--- src/rtl/serial_bus_arbiter_rr.sv ---
// N-master serial bus arbiter with round-robin or fixed priority, latched slave select,
// grant hold until done/abort/timeout and a mandatory turnaround cycle between grants.
module serial_bus_arbiter_rr #(
  parameter int NUM_MASTERS    = 4,
  parameter int SLAVE_LEN      = 2,
  parameter int PRIORITY_MODE  = 0,
  parameter int TIMEOUT_CYCLES = 255,
  localparam int NUM_SLAVES    = 2 ** SLAVE_LEN,
  localparam int MID_LEN       = ($clog2(NUM_MASTERS) > 1) ? $clog2(NUM_MASTERS) : 1,
  localparam int CNT_LEN       = ($clog2(TIMEOUT_CYCLES + 1) > 1) ? $clog2(TIMEOUT_CYCLES + 1) : 1
) (
  input  logic                             clock,
  input  logic                             rst,
  input  logic                             enable,
  input  logic [NUM_MASTERS-1:0]           m_req,
  input  logic [NUM_MASTERS*SLAVE_LEN-1:0] m_slave,
  input  logic [NUM_MASTERS-1:0]           m_done,
  input  logic [NUM_SLAVES-1:0]            s_ready,
  output logic [NUM_MASTERS-1:0]           grant,
  output logic [MID_LEN-1:0]               grant_id,
  output logic [NUM_SLAVES-1:0]            s_sel,
  output logic                             bus_busy,
  output logic [NUM_MASTERS-1:0]           m_busy,
  output logic                             timeout
);

  typedef enum logic [1:0] {IDLE, ADDR, ACTIVE, RELEASE} state_t;

  localparam logic [CNT_LEN-1:0] CNT_LAST =
    CNT_LEN'((TIMEOUT_CYCLES == 0) ? 0 : TIMEOUT_CYCLES - 1);

  state_t                state_q, state_d;
  logic [NUM_MASTERS-1:0] grant_d;
  logic [MID_LEN-1:0]     grant_id_d;
  logic [NUM_SLAVES-1:0]  s_sel_d;
  logic                   timeout_d;
  logic [SLAVE_LEN-1:0]   slave_id_q, slave_id_d;
  logic [CNT_LEN-1:0]     counter_q, counter_d;
  logic [MID_LEN-1:0]     rr_ptr_q, rr_ptr_d;

  logic                   win_found;
  logic [MID_LEN-1:0]     win_id;
  logic [MID_LEN-1:0]     scan_idx;
  int                     scan_full;
  logic                   tmo_hit;
  logic                   go_release;

  logic [SLAVE_LEN-1:0]   slave_of [NUM_MASTERS];

  for (genvar g = 0; g < NUM_MASTERS; g++) begin : g_slave_unpack
    assign slave_of[g] = m_slave[g*SLAVE_LEN +: SLAVE_LEN];
  end

  // Winner search: fixed mode scans from 0, round-robin scans from rr_ptr with wrap.
  always_comb begin
    win_found = 1'b0;
    win_id    = '0;
    scan_full = 0;
    scan_idx  = '0;
    for (int i = 0; i < NUM_MASTERS; i++) begin
      if (PRIORITY_MODE != 0) begin
        scan_full = i;
      end else begin
        scan_full = int'(rr_ptr_q) + i;
        if (scan_full >= NUM_MASTERS) scan_full = scan_full - NUM_MASTERS;
      end
      scan_idx = MID_LEN'(scan_full);
      if (!win_found && m_req[scan_idx]) begin
        win_found = 1'b1;
        win_id    = scan_idx;
      end
    end
  end

  assign tmo_hit  = (TIMEOUT_CYCLES != 0) && (counter_q == CNT_LAST);
  assign bus_busy = (state_q == ADDR) || (state_q == ACTIVE);
  assign m_busy   = m_req & ~grant;

  always_comb begin
    state_d    = state_q;
    grant_d    = grant;
    grant_id_d = grant_id;
    s_sel_d    = s_sel;
    slave_id_d = slave_id_q;
    counter_d  = counter_q;
    rr_ptr_d   = rr_ptr_q;
    timeout_d  = 1'b0;
    go_release = 1'b0;

    case (state_q)
      IDLE: begin
        if (enable && win_found) begin
          state_d    = ADDR;
          grant_d    = {{(NUM_MASTERS-1){1'b0}}, 1'b1} << win_id;
          grant_id_d = win_id;
          slave_id_d = slave_of[win_id];
          s_sel_d    = {{(NUM_SLAVES-1){1'b0}}, 1'b1} << slave_of[win_id];
          counter_d  = '0;
        end
      end
      ADDR: begin
        if (s_ready[slave_id_q]) begin
          state_d = ACTIVE;
        end else if (tmo_hit) begin
          go_release = 1'b1;
          timeout_d  = 1'b1;
        end else begin
          counter_d = counter_q + CNT_LEN'(1);
        end
      end
      ACTIVE: begin
        if (m_done[grant_id] || !m_req[grant_id]) begin
          go_release = 1'b1;
        end else if (tmo_hit) begin
          go_release = 1'b1;
          timeout_d  = 1'b1;
        end else begin
          counter_d = counter_q + CNT_LEN'(1);
        end
      end
      RELEASE: state_d = IDLE;
      default: state_d = IDLE;
    endcase

    // The pointer advances while entering RELEASE, since grant_id is cleared at the same edge.
    if (go_release) begin
      state_d    = RELEASE;
      grant_d    = '0;
      grant_id_d = '0;
      s_sel_d    = '0;
      if (PRIORITY_MODE == 0) begin
        rr_ptr_d = (grant_id == MID_LEN'(NUM_MASTERS - 1)) ? '0 : grant_id + MID_LEN'(1);
      end
    end
  end

  always_ff @(posedge clock or negedge rst) begin
    if (!rst) begin
      state_q    <= IDLE;
      grant      <= '0;
      grant_id   <= '0;
      s_sel      <= '0;
      timeout    <= 1'b0;
      slave_id_q <= '0;
      counter_q  <= '0;
      rr_ptr_q   <= '0;
    end else begin
      state_q    <= state_d;
      grant      <= grant_d;
      grant_id   <= grant_id_d;
      s_sel      <= s_sel_d;
      timeout    <= timeout_d;
      slave_id_q <= slave_id_d;
      counter_q  <= counter_d;
      rr_ptr_q   <= rr_ptr_d;
    end
  end

endmodule

--- config.mk ---
export PLATFORM = asap7
export DESIGN_NAME = serial_bus_arbiter_rr
export DESIGN_NICKNAME = d
export VERILOG_FILES = /design/src/rtl/serial_bus_arbiter_rr.sv
export SDC_FILE = /design/constraint.sdc
export NUM_CORES = 1
export LEC_CHECK = 0
export BUFFER_PORTS_ARGS = -buffer_cell BUFx2_ASAP7_75t_R
export CORE_UTILIZATION = 45
export CORNER = BC
export DETAILED_ROUTE_END_ITERATION = 8
export MAX_ROUTING_LAYER = M5
export PLACE_DENSITY_LB_ADDON = 0.08
export RECOVER_POWER = 100
export REMOVE_ABC_BUFFERS = 1
export SLEW_MARGIN = 20
export SYNTH_ARGS = -nofsm -noshare
export SYNTH_HDL_FRONTEND = slang
export SYNTH_SLANG_ARGS = --single-unit
--- constraint.sdc ---
# times in ps, capacitances in fF
create_clock -name clock -period 667 [get_ports clock]
set_clock_uncertainty 10 [all_clocks]
set_input_delay 33.35 -clock clock [delete_from_list [all_inputs] [get_ports clock]]
set_output_delay 33.35 -clock clock [all_outputs]
set_load 3 [all_outputs]
==> summary.txt, run 1 <==
Placement
  – PortBufs: 38
  – Post-DP HPWL: 384 um
  – DP Cell Count: 287
  – Placer Congestion: roughly 0.57

Yosys
  – Yosys warning count: 1
  – Synth Flop Type: DFFASRHQNx1
  – Netlist cell types: 31
  – Mapped Area: 24.3 um2
  – Mapped Cells: between 150 and 200
  – Post-synth top cells: INVx1 (30), DFFASRHQNx1 (25), NAND2x1 (15), AND2x2 (13), AO21x1 (12)
  – Synthesized flop and latch total: 25
  – Asr flop ratio synth: 1.00
  – Count leader, synth: INVx1
  – Yosys top cell by area: DFFASRHQNx1
  – Synth area leaders: DFFASRHQNx1 (39%), INVx1 (5.4%), NAND2x1 (5.4%)
  – Seq/Total Area, Yosys: 0.390
  – Share of the synthesized area in the top cell type: 0.390
  – Syn Area/Cell: 0.136 um2

Run
  – MaxCap Viol Count: 0

Worst setup path
  – CP arrival: 291 ps
  – CP startpoint kind: flop
  – Setup Crit Path Kind: flop to flop
  – Worst R2R End: grant_id[1]
  – Worst Setup SP: counter_q[3]
  – CP endpoint kind: flop
  – Required @ worst endpoint: 691 ps
  – Reg2reg setup slack: 400 ps
  – Worst r2r src: counter_q[3]
  – Crit Path Max Fanout: 10
  – Reg2reg path depth: 6

Clock network
  – Clk pin slew, worst setup/hold paths: approximately 31 ps
  – CTS tree: built
  – CTS root buffer: BUFx2
  – PostCTS Resize Cnt: 0
  – Worst-Skew Late Latency: 37 ps
  – H-tree depth: 1
  – TritonCTS Sinks: 25
  – Clock Tree Buf Depth: 2
  – CTS Buf Count: 3

Timing
  – Final Slew Violations: 0
  – RSZ-0062 raised after global routing: false
  – Max Freq: 3.74 GHz
  – Period utilisation layout: 0.400
  – Worst slew margin: 0.747
  – Hold Vio Cnt, Final: 0
  – Setup total negative slack: 0 ps
  – Final setup viols: 0
  – Actual slew at the worst max-slew pin: 81.0 ps
  – Min cycle time layout: roughly 270 ps

Global route
  – Total gr overflow: 0
  – First-pass GRT wire length: a little over 800 um
  – Pin count of the biggest net entering global routing: 26
  – All-Layer GR Usage: 0.0942
  – Vias in the first global route: 1733

Outcome
  – Outcome: finished, final reports clean

Layout
  – Nets: 264
  – Layout Cells excl Fill: 292
  – Number of diodes: 0
  – Area delta synth->final: 21.0%
  – Number of fill cells: a little over 300
  – Share of cells above drive strength 1: 0.304

Routing
  – DR iter-0 viols: 29
  – Post-DRT Antenna Nets: 0
  – Vias per cell: about 6.6
  – M3 routed WL: 223 um
  – Final WL: between 400 and 500 um
  – Wl on M2: 206 um
  – DRC viols: 0
  – Via count: slightly below 2k
  – M4 WL: 44 um
  – DR WL/cell: 1.69 um
  – TritonRoute pass-1 iters: 3

Floorplanning
  – Core area: 51.2 um2
  – Die height: 9.35 um
  – Total Die Area: 87.4 um2
  – Starting Density: 0.475
  – I/O pin cnt: 39
  – FP Rows: 26
  – Die X: 9.35 um

Hold path
  – Worst Hold Class: input port to asynchronous set/reset pin

Power and ir drop
  – Maximum vdd drop: 2.04 mV
  – Power per cell area: 10200 mW/mm2
  – Power, Total: ~0.30 mW
  – P_leak: 13.1 nW
==> what timing repair did <==
| item | 4_1_cts | 5_1_grt |
|---|---|---|
| hold buffers | 1 | 0 |
| endpoints found under the hold margin | 25 | 0 |
| setup buffers | 0 | 0 |
==> power by group <==
part           total (mW)  leakage [nW]  switching [mW]  internal, mW
clock network      0.0250         0.174          0.0169       0.00807
logic               0.183          10.2           0.107        0.0753
registers          0.0927          2.69          0.0197        0.0731
total               0.301          13.1           0.144         0.156
==> layer usage <==
metal / vias to the layer above / GRT usage / part of all wire
M7: - / - / 0
M6: 0 / - / 0
M5: 0 / 0.0210 / 0.034
M4: 28 / 0.0141 / 0.089
M3: 136 / 0.127 / 0.45
M2: 1022 / 0.192 / 0.42
M1: 735 / - / -
==> per-stage QoR <==
step	cell area (um2)	hold slack [ps]	worst slack [ps]	utilization
after floorplan	24.8	6.45	421	-
after global placement	29.1	38.6	411	0.569
after detailed placement	29.1	38.6	409	0.569
after CTS	29.5	6.72	404	0.576
after global routing	29.4	4.69	393	0.575
final	29.4	5.31	400	0.575
==> flip-flops by register name, summed over array words and instances, names as in the netlist <==
name,cells
counter_q,8
grant,4
s_sel,4
grant_id,2
rr_ptr_q,2
slave_id_q,2
state_q,2
timeout,1
==> area by class of cell <==
| class | instances | area (um2) | share of cell area |
|---|---|---|---|
| Tap cell | 52 | 1.52 | 0.0515 |
| Inverter | 30 | 1.31 | 0.0446 |
| Clock buffer | 4 | 0.292 | 0.00991 |
| Tie cell | 25 | 1.09 | 0.0372 |
| Sequential cell | 25 | 9.48 | 0.322 |
| Multi-Input combinational cell | 117 | 12.9 | 0.438 |
| Timing Repair Buffer | 39 | 2.84 | 0.0966 |
==> cell families after synthesis <==
logic type | Yosys count | synth area share
other | 1 | 0.00180
AO/OA/AOI/OAI | 56 | 0.288
buffers and inverters | 36 | 0.0761
flip-flops | 25 | 0.390
XOR/XNOR | 1 | 0.00659
AND/OR/NAND/NOR | 60 | 0.237
==> critical path: stages, from the launching register on <==
cell and delay, ps:
DFFASRHQNx1 62, OR4x1 35, OR5x1 44, AO211x2 20, AO32x1 40, AND2x2 28
AO32x1 23
==> cells in the final DEF, fill, tap and decap left out, types with 2 or more instances in the layout <==
cell         instances
BUFx2               43
INVx1               30
DFFASRHQNx1         25
TIEHIx1             25
NAND2x1             15
AND2x2              14
AO21x1              12
AO32x1              11
AOI21x1              7
OR3x1                6
AND3x1               6
OA21x2               6
OR4x1                5
OAI21x1              5
AND4x1               4
AO211x2              3
AO22x1               3
NOR2x1               3
OR5x1                2
OA211x2              2
AO31x2               2
OA31x2               2
NOR3x1               2
AND5x1               2
AOI22x1              2
==> how the worst max path moves through the flow <==
stage / endpoint / cells after the start / slack [ps]
global route: grant_id[1] / 6 / 393
CTS: grant_id[0] / 6 / 404
global placement: grant_id[0] / 6 / 411
finish: grant_id[1] / 6 / 400
floorplan: grant_id[0] / 6 / 421
detailed placement: grant_id[0] / 6 / 409
Power figures use the tool's default switching activity.
==> run 2, diff against run 1 <==
==> constraint.sdc (replaced) <==
# times in ps, capacitances in fF
create_clock -name clock -period 270 [get_ports clock]
set_clock_uncertainty 10 [all_clocks]
set_input_delay 13.5 -clock clock [delete_from_list [all_inputs] [get_ports clock]]
set_output_delay 13.5 -clock clock [all_outputs]
set_load 3 [all_outputs]
==> summary.txt, run 2 (synthesis results as in run 1) <==
Outcome
  – Outcome: finished, final reports clean

Power and ir drop
  – P_leak: between 10 and 15 nW
  – Maximum vdd drop: 4.45 mV
  – Power per cell area: 25200 mW/mm2
  – Power, Total: approximately 0.76 mW

Routing
  – Via count: 1959
  – DRC viols: 0
  – DR WL/cell: 1.67 um
  – DR iter-0 viols: 19
  – TritonRoute pass-1 iters: 3
  – Vias per cell: between 6 and 7
  – Final WL: 506 um
  – Post-DRT Antenna Nets: 0

Floorplanning
  – Die X: 9.35 um
  – Core area: 51.2 um2
  – Die height: roughly 9.4 um
  – Total Die Area: 87.4 um2
  – I/O pin cnt: 39
  – FP Rows: 26
  – Starting Density: 0.475

Layout
  – Most common cell after layout, fill and taps aside: BUFx2
  – Final core utilization: 0.593
  – Commonest non-fill, non-tap cells in the layout: BUFx2 (51), INVx1 (30), DFFASRHQNx1 (25), TIEHIx1 (25), NAND2x1 (15)
  – Layout Cells excl Fill: 303
  – Reg with most FFs: counter_q
  – Area delta synth->final: 24.7%
  – Biggest regs: counter_q: 8 flops, grant: 4 flops, s_sel: 4 flops
  – Final Cell Area: ~30 um2
  – Share of cells above drive strength 1: 0.335
  – Number of diodes: 0
  – Nets: 275
  – Largest register FFs: 8

Timing
  – WHS: 1.36 ps
  – Final setup viols: 0
  – Actual slew at the worst max-slew pin: 83.6 ps
  – RSZ-0062 raised after global routing: false
  – Min cycle time layout: 262 ps
  – Worst setup margin: 7.98 ps
  – Max Freq: 3.82 GHz
  – Setup total negative slack: 0 ps
  – Worst slew margin: 0.739
  – Final Slew Violations: 0
  – Period utilisation layout: 0.970
  – Hold Vio Cnt, Final: 0

Placement
  – DP Cell Count: 290
  – PortBufs: 38
  – Place WS: between 15 and 20 ps
  – Placed instance area: 29.4 um2
  – Post-DP HPWL: roughly 390 um
  – Placer Congestion: 0.561

Worst setup path
  – Required @ worst endpoint: 294 ps
  – CP arrival: 286 ps
  – CP endpoint kind: flop
  – Setup Crit Path Kind: flop to flop
  – CP startpoint kind: flop
  – Crit Path Max Fanout: 10

Clock network
  – CTS root buffer: BUFx2
  – Clk pin slew, worst setup/hold paths: slightly above 30 ps
  – CTS Buf Count: 3
  – Worst-Skew Late Latency: approximately 37 ps
  – Setup repair bufs after CTS: 0
  – Clock Tree Buf Depth: 2
  – H-tree depth: 1
  – TritonCTS Sinks: 25
  – CTS tree: built

Global route
  – Total gr overflow: 0
  – All-Layer GR Usage: 0.0949
  – Vias in the first global route: 1808
  – First-pass GRT wire length: about 830 um
  – Pin count of the biggest net entering global routing: 26

Hold path
  – Worst Hold Class: input port to flop

Run
  – MaxCap Viol Count: 0
[run 2: changes by cell type in the layout (fill, tap and decap cells not counted)]
cell    before  now
BUFx2       43   51
BUFx3        0    3
AND2x2      14   13
AND2x4       0    1
[run 2: per-layer routing]
metal | up-vias | routed length, um | GRT usage
M1 | 757 | - | -
M5 | 0 | 20 | 0.0284
M6 | 0 | 0 | -
M2 | 1069 | 214 | 0.177
M3 | 106 | 236 | 0.134
M4 | 27 | 34 | 0.0178
M7 | - | 0 | -
[run 2: what timing repair did]
action	CTS	global route
resized for setup	0	0
endpoints found under the hold margin	30	1
hold buffers	8	1
[run 2: area by class of cell]
| type | count | area, um2 |
|---|---|---|
| Fill cell | 301 | 20.8 |
| Multi-Input combinational cell | 117 | 12.9 |
| Sequential cell | 25 | 9.48 |
| Timing Repair Buffer | 50 | 3.69 |
| Tap cell | 52 | 1.52 |
| Inverter | 30 | 1.31 |
| Tie cell | 25 | 1.09 |
| Clock buffer | 4 | 0.292 |
[run 2: final timing paths]
check / start / endpoint / slack, ps / cells past startpoint
min in group asynchronous: rst / timeout / 7 / 4
max in group asynchronous: rst / grant[1] / 221 / 4
min: m_slave[4] / s_sel[3] / 1 / 4
max reg2reg: counter_q[4] / grant_id[0] / 8 / 6
min reg2reg: grant[1] / grant[1] / 39 / 2
max: counter_q[4] / grant_id[0] / 8 / 6
[run 2: power by group]
group | total (mW) | switching (mW) | internal, mW
clock | 0.0611 | 0.0412 | 0.0199
sequential | 0.222 | 0.0418 | 0.180
combinational | 0.481 | 0.279 | 0.202
[run 2: worst max-delay path, stage by stage, from the launching register on]
cell         delay, ps
DFFASRHQNx1         56
OR4x1               34
OR5x1               45
AO211x2             21
AO32x1              41
AND2x4              26
AO32x1              22
==> run 3, diff against run 2 <==
--- a/config.mk
+++ b/config.mk
@@ -6,7 +6,10 @@
 export NUM_CORES = 1
 export LEC_CHECK = 0
 export BUFFER_PORTS_ARGS = -buffer_cell BUFx2_ASAP7_75t_R
-export CORE_UTILIZATION = 45
+export CELL_PAD_IN_SITES_DETAIL_PLACEMENT = 0
+export CELL_PAD_IN_SITES_GLOBAL_PLACEMENT = 1
+export CORE_MARGIN = 0.5
+export CORE_UTILIZATION = 30
 export CORNER = BC
 export DETAILED_ROUTE_END_ITERATION = 8
 export MAX_ROUTING_LAYER = M5
==> summary.txt, run 3 (synthesis results as in run 1) <==
Worst setup path
  – Crit Path Max Fanout: 10
  – Critical-path cell list: OR4x1, OR5x1, AO211x2, AO32x1, AND2x4, AO32x1
  – Setup Crit Path Kind: flop to flop
  – Crit-path leading delay family: simple AND/OR/NAND/NOR gates
  – Crit-path slowest cell: DFFASRHQNx1
  – CP startpoint kind: flop
  – Required @ worst endpoint: 296 ps
  – Reg2reg setup slack: 11 ps
  – CP arrival: 285 ps
  – CP endpoint kind: flop
  – Most common cell on crit path: AO32x1
  – CP peak stage delay: 57 ps
  – Buf/Inv on CP: 0

Placement
  – Place WS: around 17 ps
  – Placer Congestion: 0.569
  – Post-DP HPWL: ~420 um
  – PortBufs: 38
  – Placed instance area: ~30 um2

Floorplanning
  – Starting Density: 0.306
  – Total Die Area: approximately 100 um2
  – Die height: 10.0 um
  – FP Rows: 33
  – I/O pin cnt: 39
  – Core area: 79.4 um2
  – Die X: 10.0 um

Timing
  – Period utilisation layout: 0.958
  – Worst setup margin: between 10 and 15 ps
  – Actual slew at the worst max-slew pin: around 89 ps
  – Setup total negative slack: 0 ps
  – RSZ-0062 raised after global routing: false
  – Final setup viols: 0
  – Worst slew margin: 0.720
  – Hold Vio Cnt, Final: 0
  – Final Slew Violations: 0
  – Min cycle time layout: 259 ps
  – Max Freq: about 3.9 GHz

Power and ir drop
  – Maximum vdd drop: between 5 and 6 mV
  – P_leak: approximately 14 nW
  – Power per cell area: 24900 mW/mm2

Clock network
  – TritonCTS Sinks: 25
  – H-tree depth: 1
  – CTS Buf Count: 3
  – Quantity of hold-fixing buffers added after cts: 11
  – PostCTS Resize Cnt: 0
  – Worst-Skew Late Latency: 38 ps
  – Setup repair bufs after CTS: 0
  – Clk pin slew, worst setup/hold paths: about 33 ps
  – Clock Tree Buf Depth: 2
  – CTS root buffer: BUFx2
  – CTS tree: built

Routing
  – Post-DRT Antenna Nets: 0
  – Vias per cell: roughly 6.0
  – DR WL/cell: ~1.7 um
  – Via count: 1914
  – DRC viols: 0
  – Final WL: around 530 um
  – TritonRoute pass-1 iters: 2
  – DR iter-0 viols: 63

Layout
  – Reg with most FFs: counter_q
  – Number of diodes: 0
  – Share of cells above drive strength 1: 0.343
  – Commonest non-fill, non-tap cells in the layout: BUFx2 (53), INVx1 (30), DFFASRHQNx1 (25), TIEHIx1 (25), NAND2x1 (15)
  – Number of fill cells: about 460
  – Largest register FFs: 8
  – Final core utilization: 0.390
  – Nets: 278
  – Multi-input gate area: 12.9 um2
  – Area delta synth->final: 27.3%
  – Flip-flop and latch area: 9.48 um2
  – Most common cell after layout, fill and taps aside: BUFx2
  – Final Cell Area: 31.0 um2
  – Biggest regs: counter_q: 8 flops, grant: 4 flops, s_sel: 4 flops

Outcome
  – Outcome: finished, final reports clean

Global route
  – All-Layer GR Usage: 0.0905
  – Total gr overflow: 0
  – Vias in the first global route: slightly below 2k
  – Pin count of the biggest net entering global routing: 26
  – First-pass GRT wire length: 881 um

Run
  – MaxCap Viol Count: 0

Hold path
  – Worst Hold Class: input port to flop
run 3: cell count changes in the layout (fill, tap and decap cells not counted):
| cell | change |
|---|---|
| INVx4 | +1 |
| BUFx2 | +2 |
run 3: stage by stage:
stage	total power, mW	cells	hold slack [ps]
after floorplan	0.598	197	-13.4
after global placement	0.704	304	18.6
after detailed placement	0.701	304	18.6
after CTS	0.778	319	1.09
after global routing	0.807	320	0.755
final	0.770	320	2.82
run 3: where the power goes:
group | total, mW | internal, mW | switching (mW) | leakage [nW]
clock network | 0.0639 | 0.0180 | 0.0459 | 0.196
registers | 0.224 | 0.180 | 0.0437 | 2.69
logic | 0.482 | 0.205 | 0.277 | 11.1
run 3: worst register-to-register path: cells and delay by family (launching register included):
kind | cells | stage delay (ps)
and+or+nand+nor | 3 | 106
AOI/OAI and AO/OA | 3 | 84
DFF | 1 | 57
run 3: routing by layer:
metal  GRT usage  routed length [um]  vias up  part of all wire
M7             -                   0        -                 0
M6             -                   0        0                 0
M5        0.0145                  12        0             0.023
M4        0.0152                  22       22             0.041
M3         0.152                 284       67              0.53
M2         0.153                 212     1062              0.40
M1             -                   -      763                 -
run 3: final timing paths:
kind,from,endpoint,cells after the start
setup / recovery,counter_q[4],grant[3],6
hold / removal,m_slave[6],s_sel[2],4
setup reg to reg,counter_q[4],grant[3],6
hold reg to reg,grant[1],grant[1],2
max in group asynchronous,rst,s_sel[0],4
min in group asynchronous,rst,timeout,4
run 3: layout make-up:
class                      count  area share
clock buffer                   3     0.00706
clock inverter                 1     0.00282
inverter                      30      0.0424
multi-input combinational    117       0.418
sequential                    25       0.306
tap                           66      0.0621
tie                           25      0.0353
timing repair buffer          53       0.126
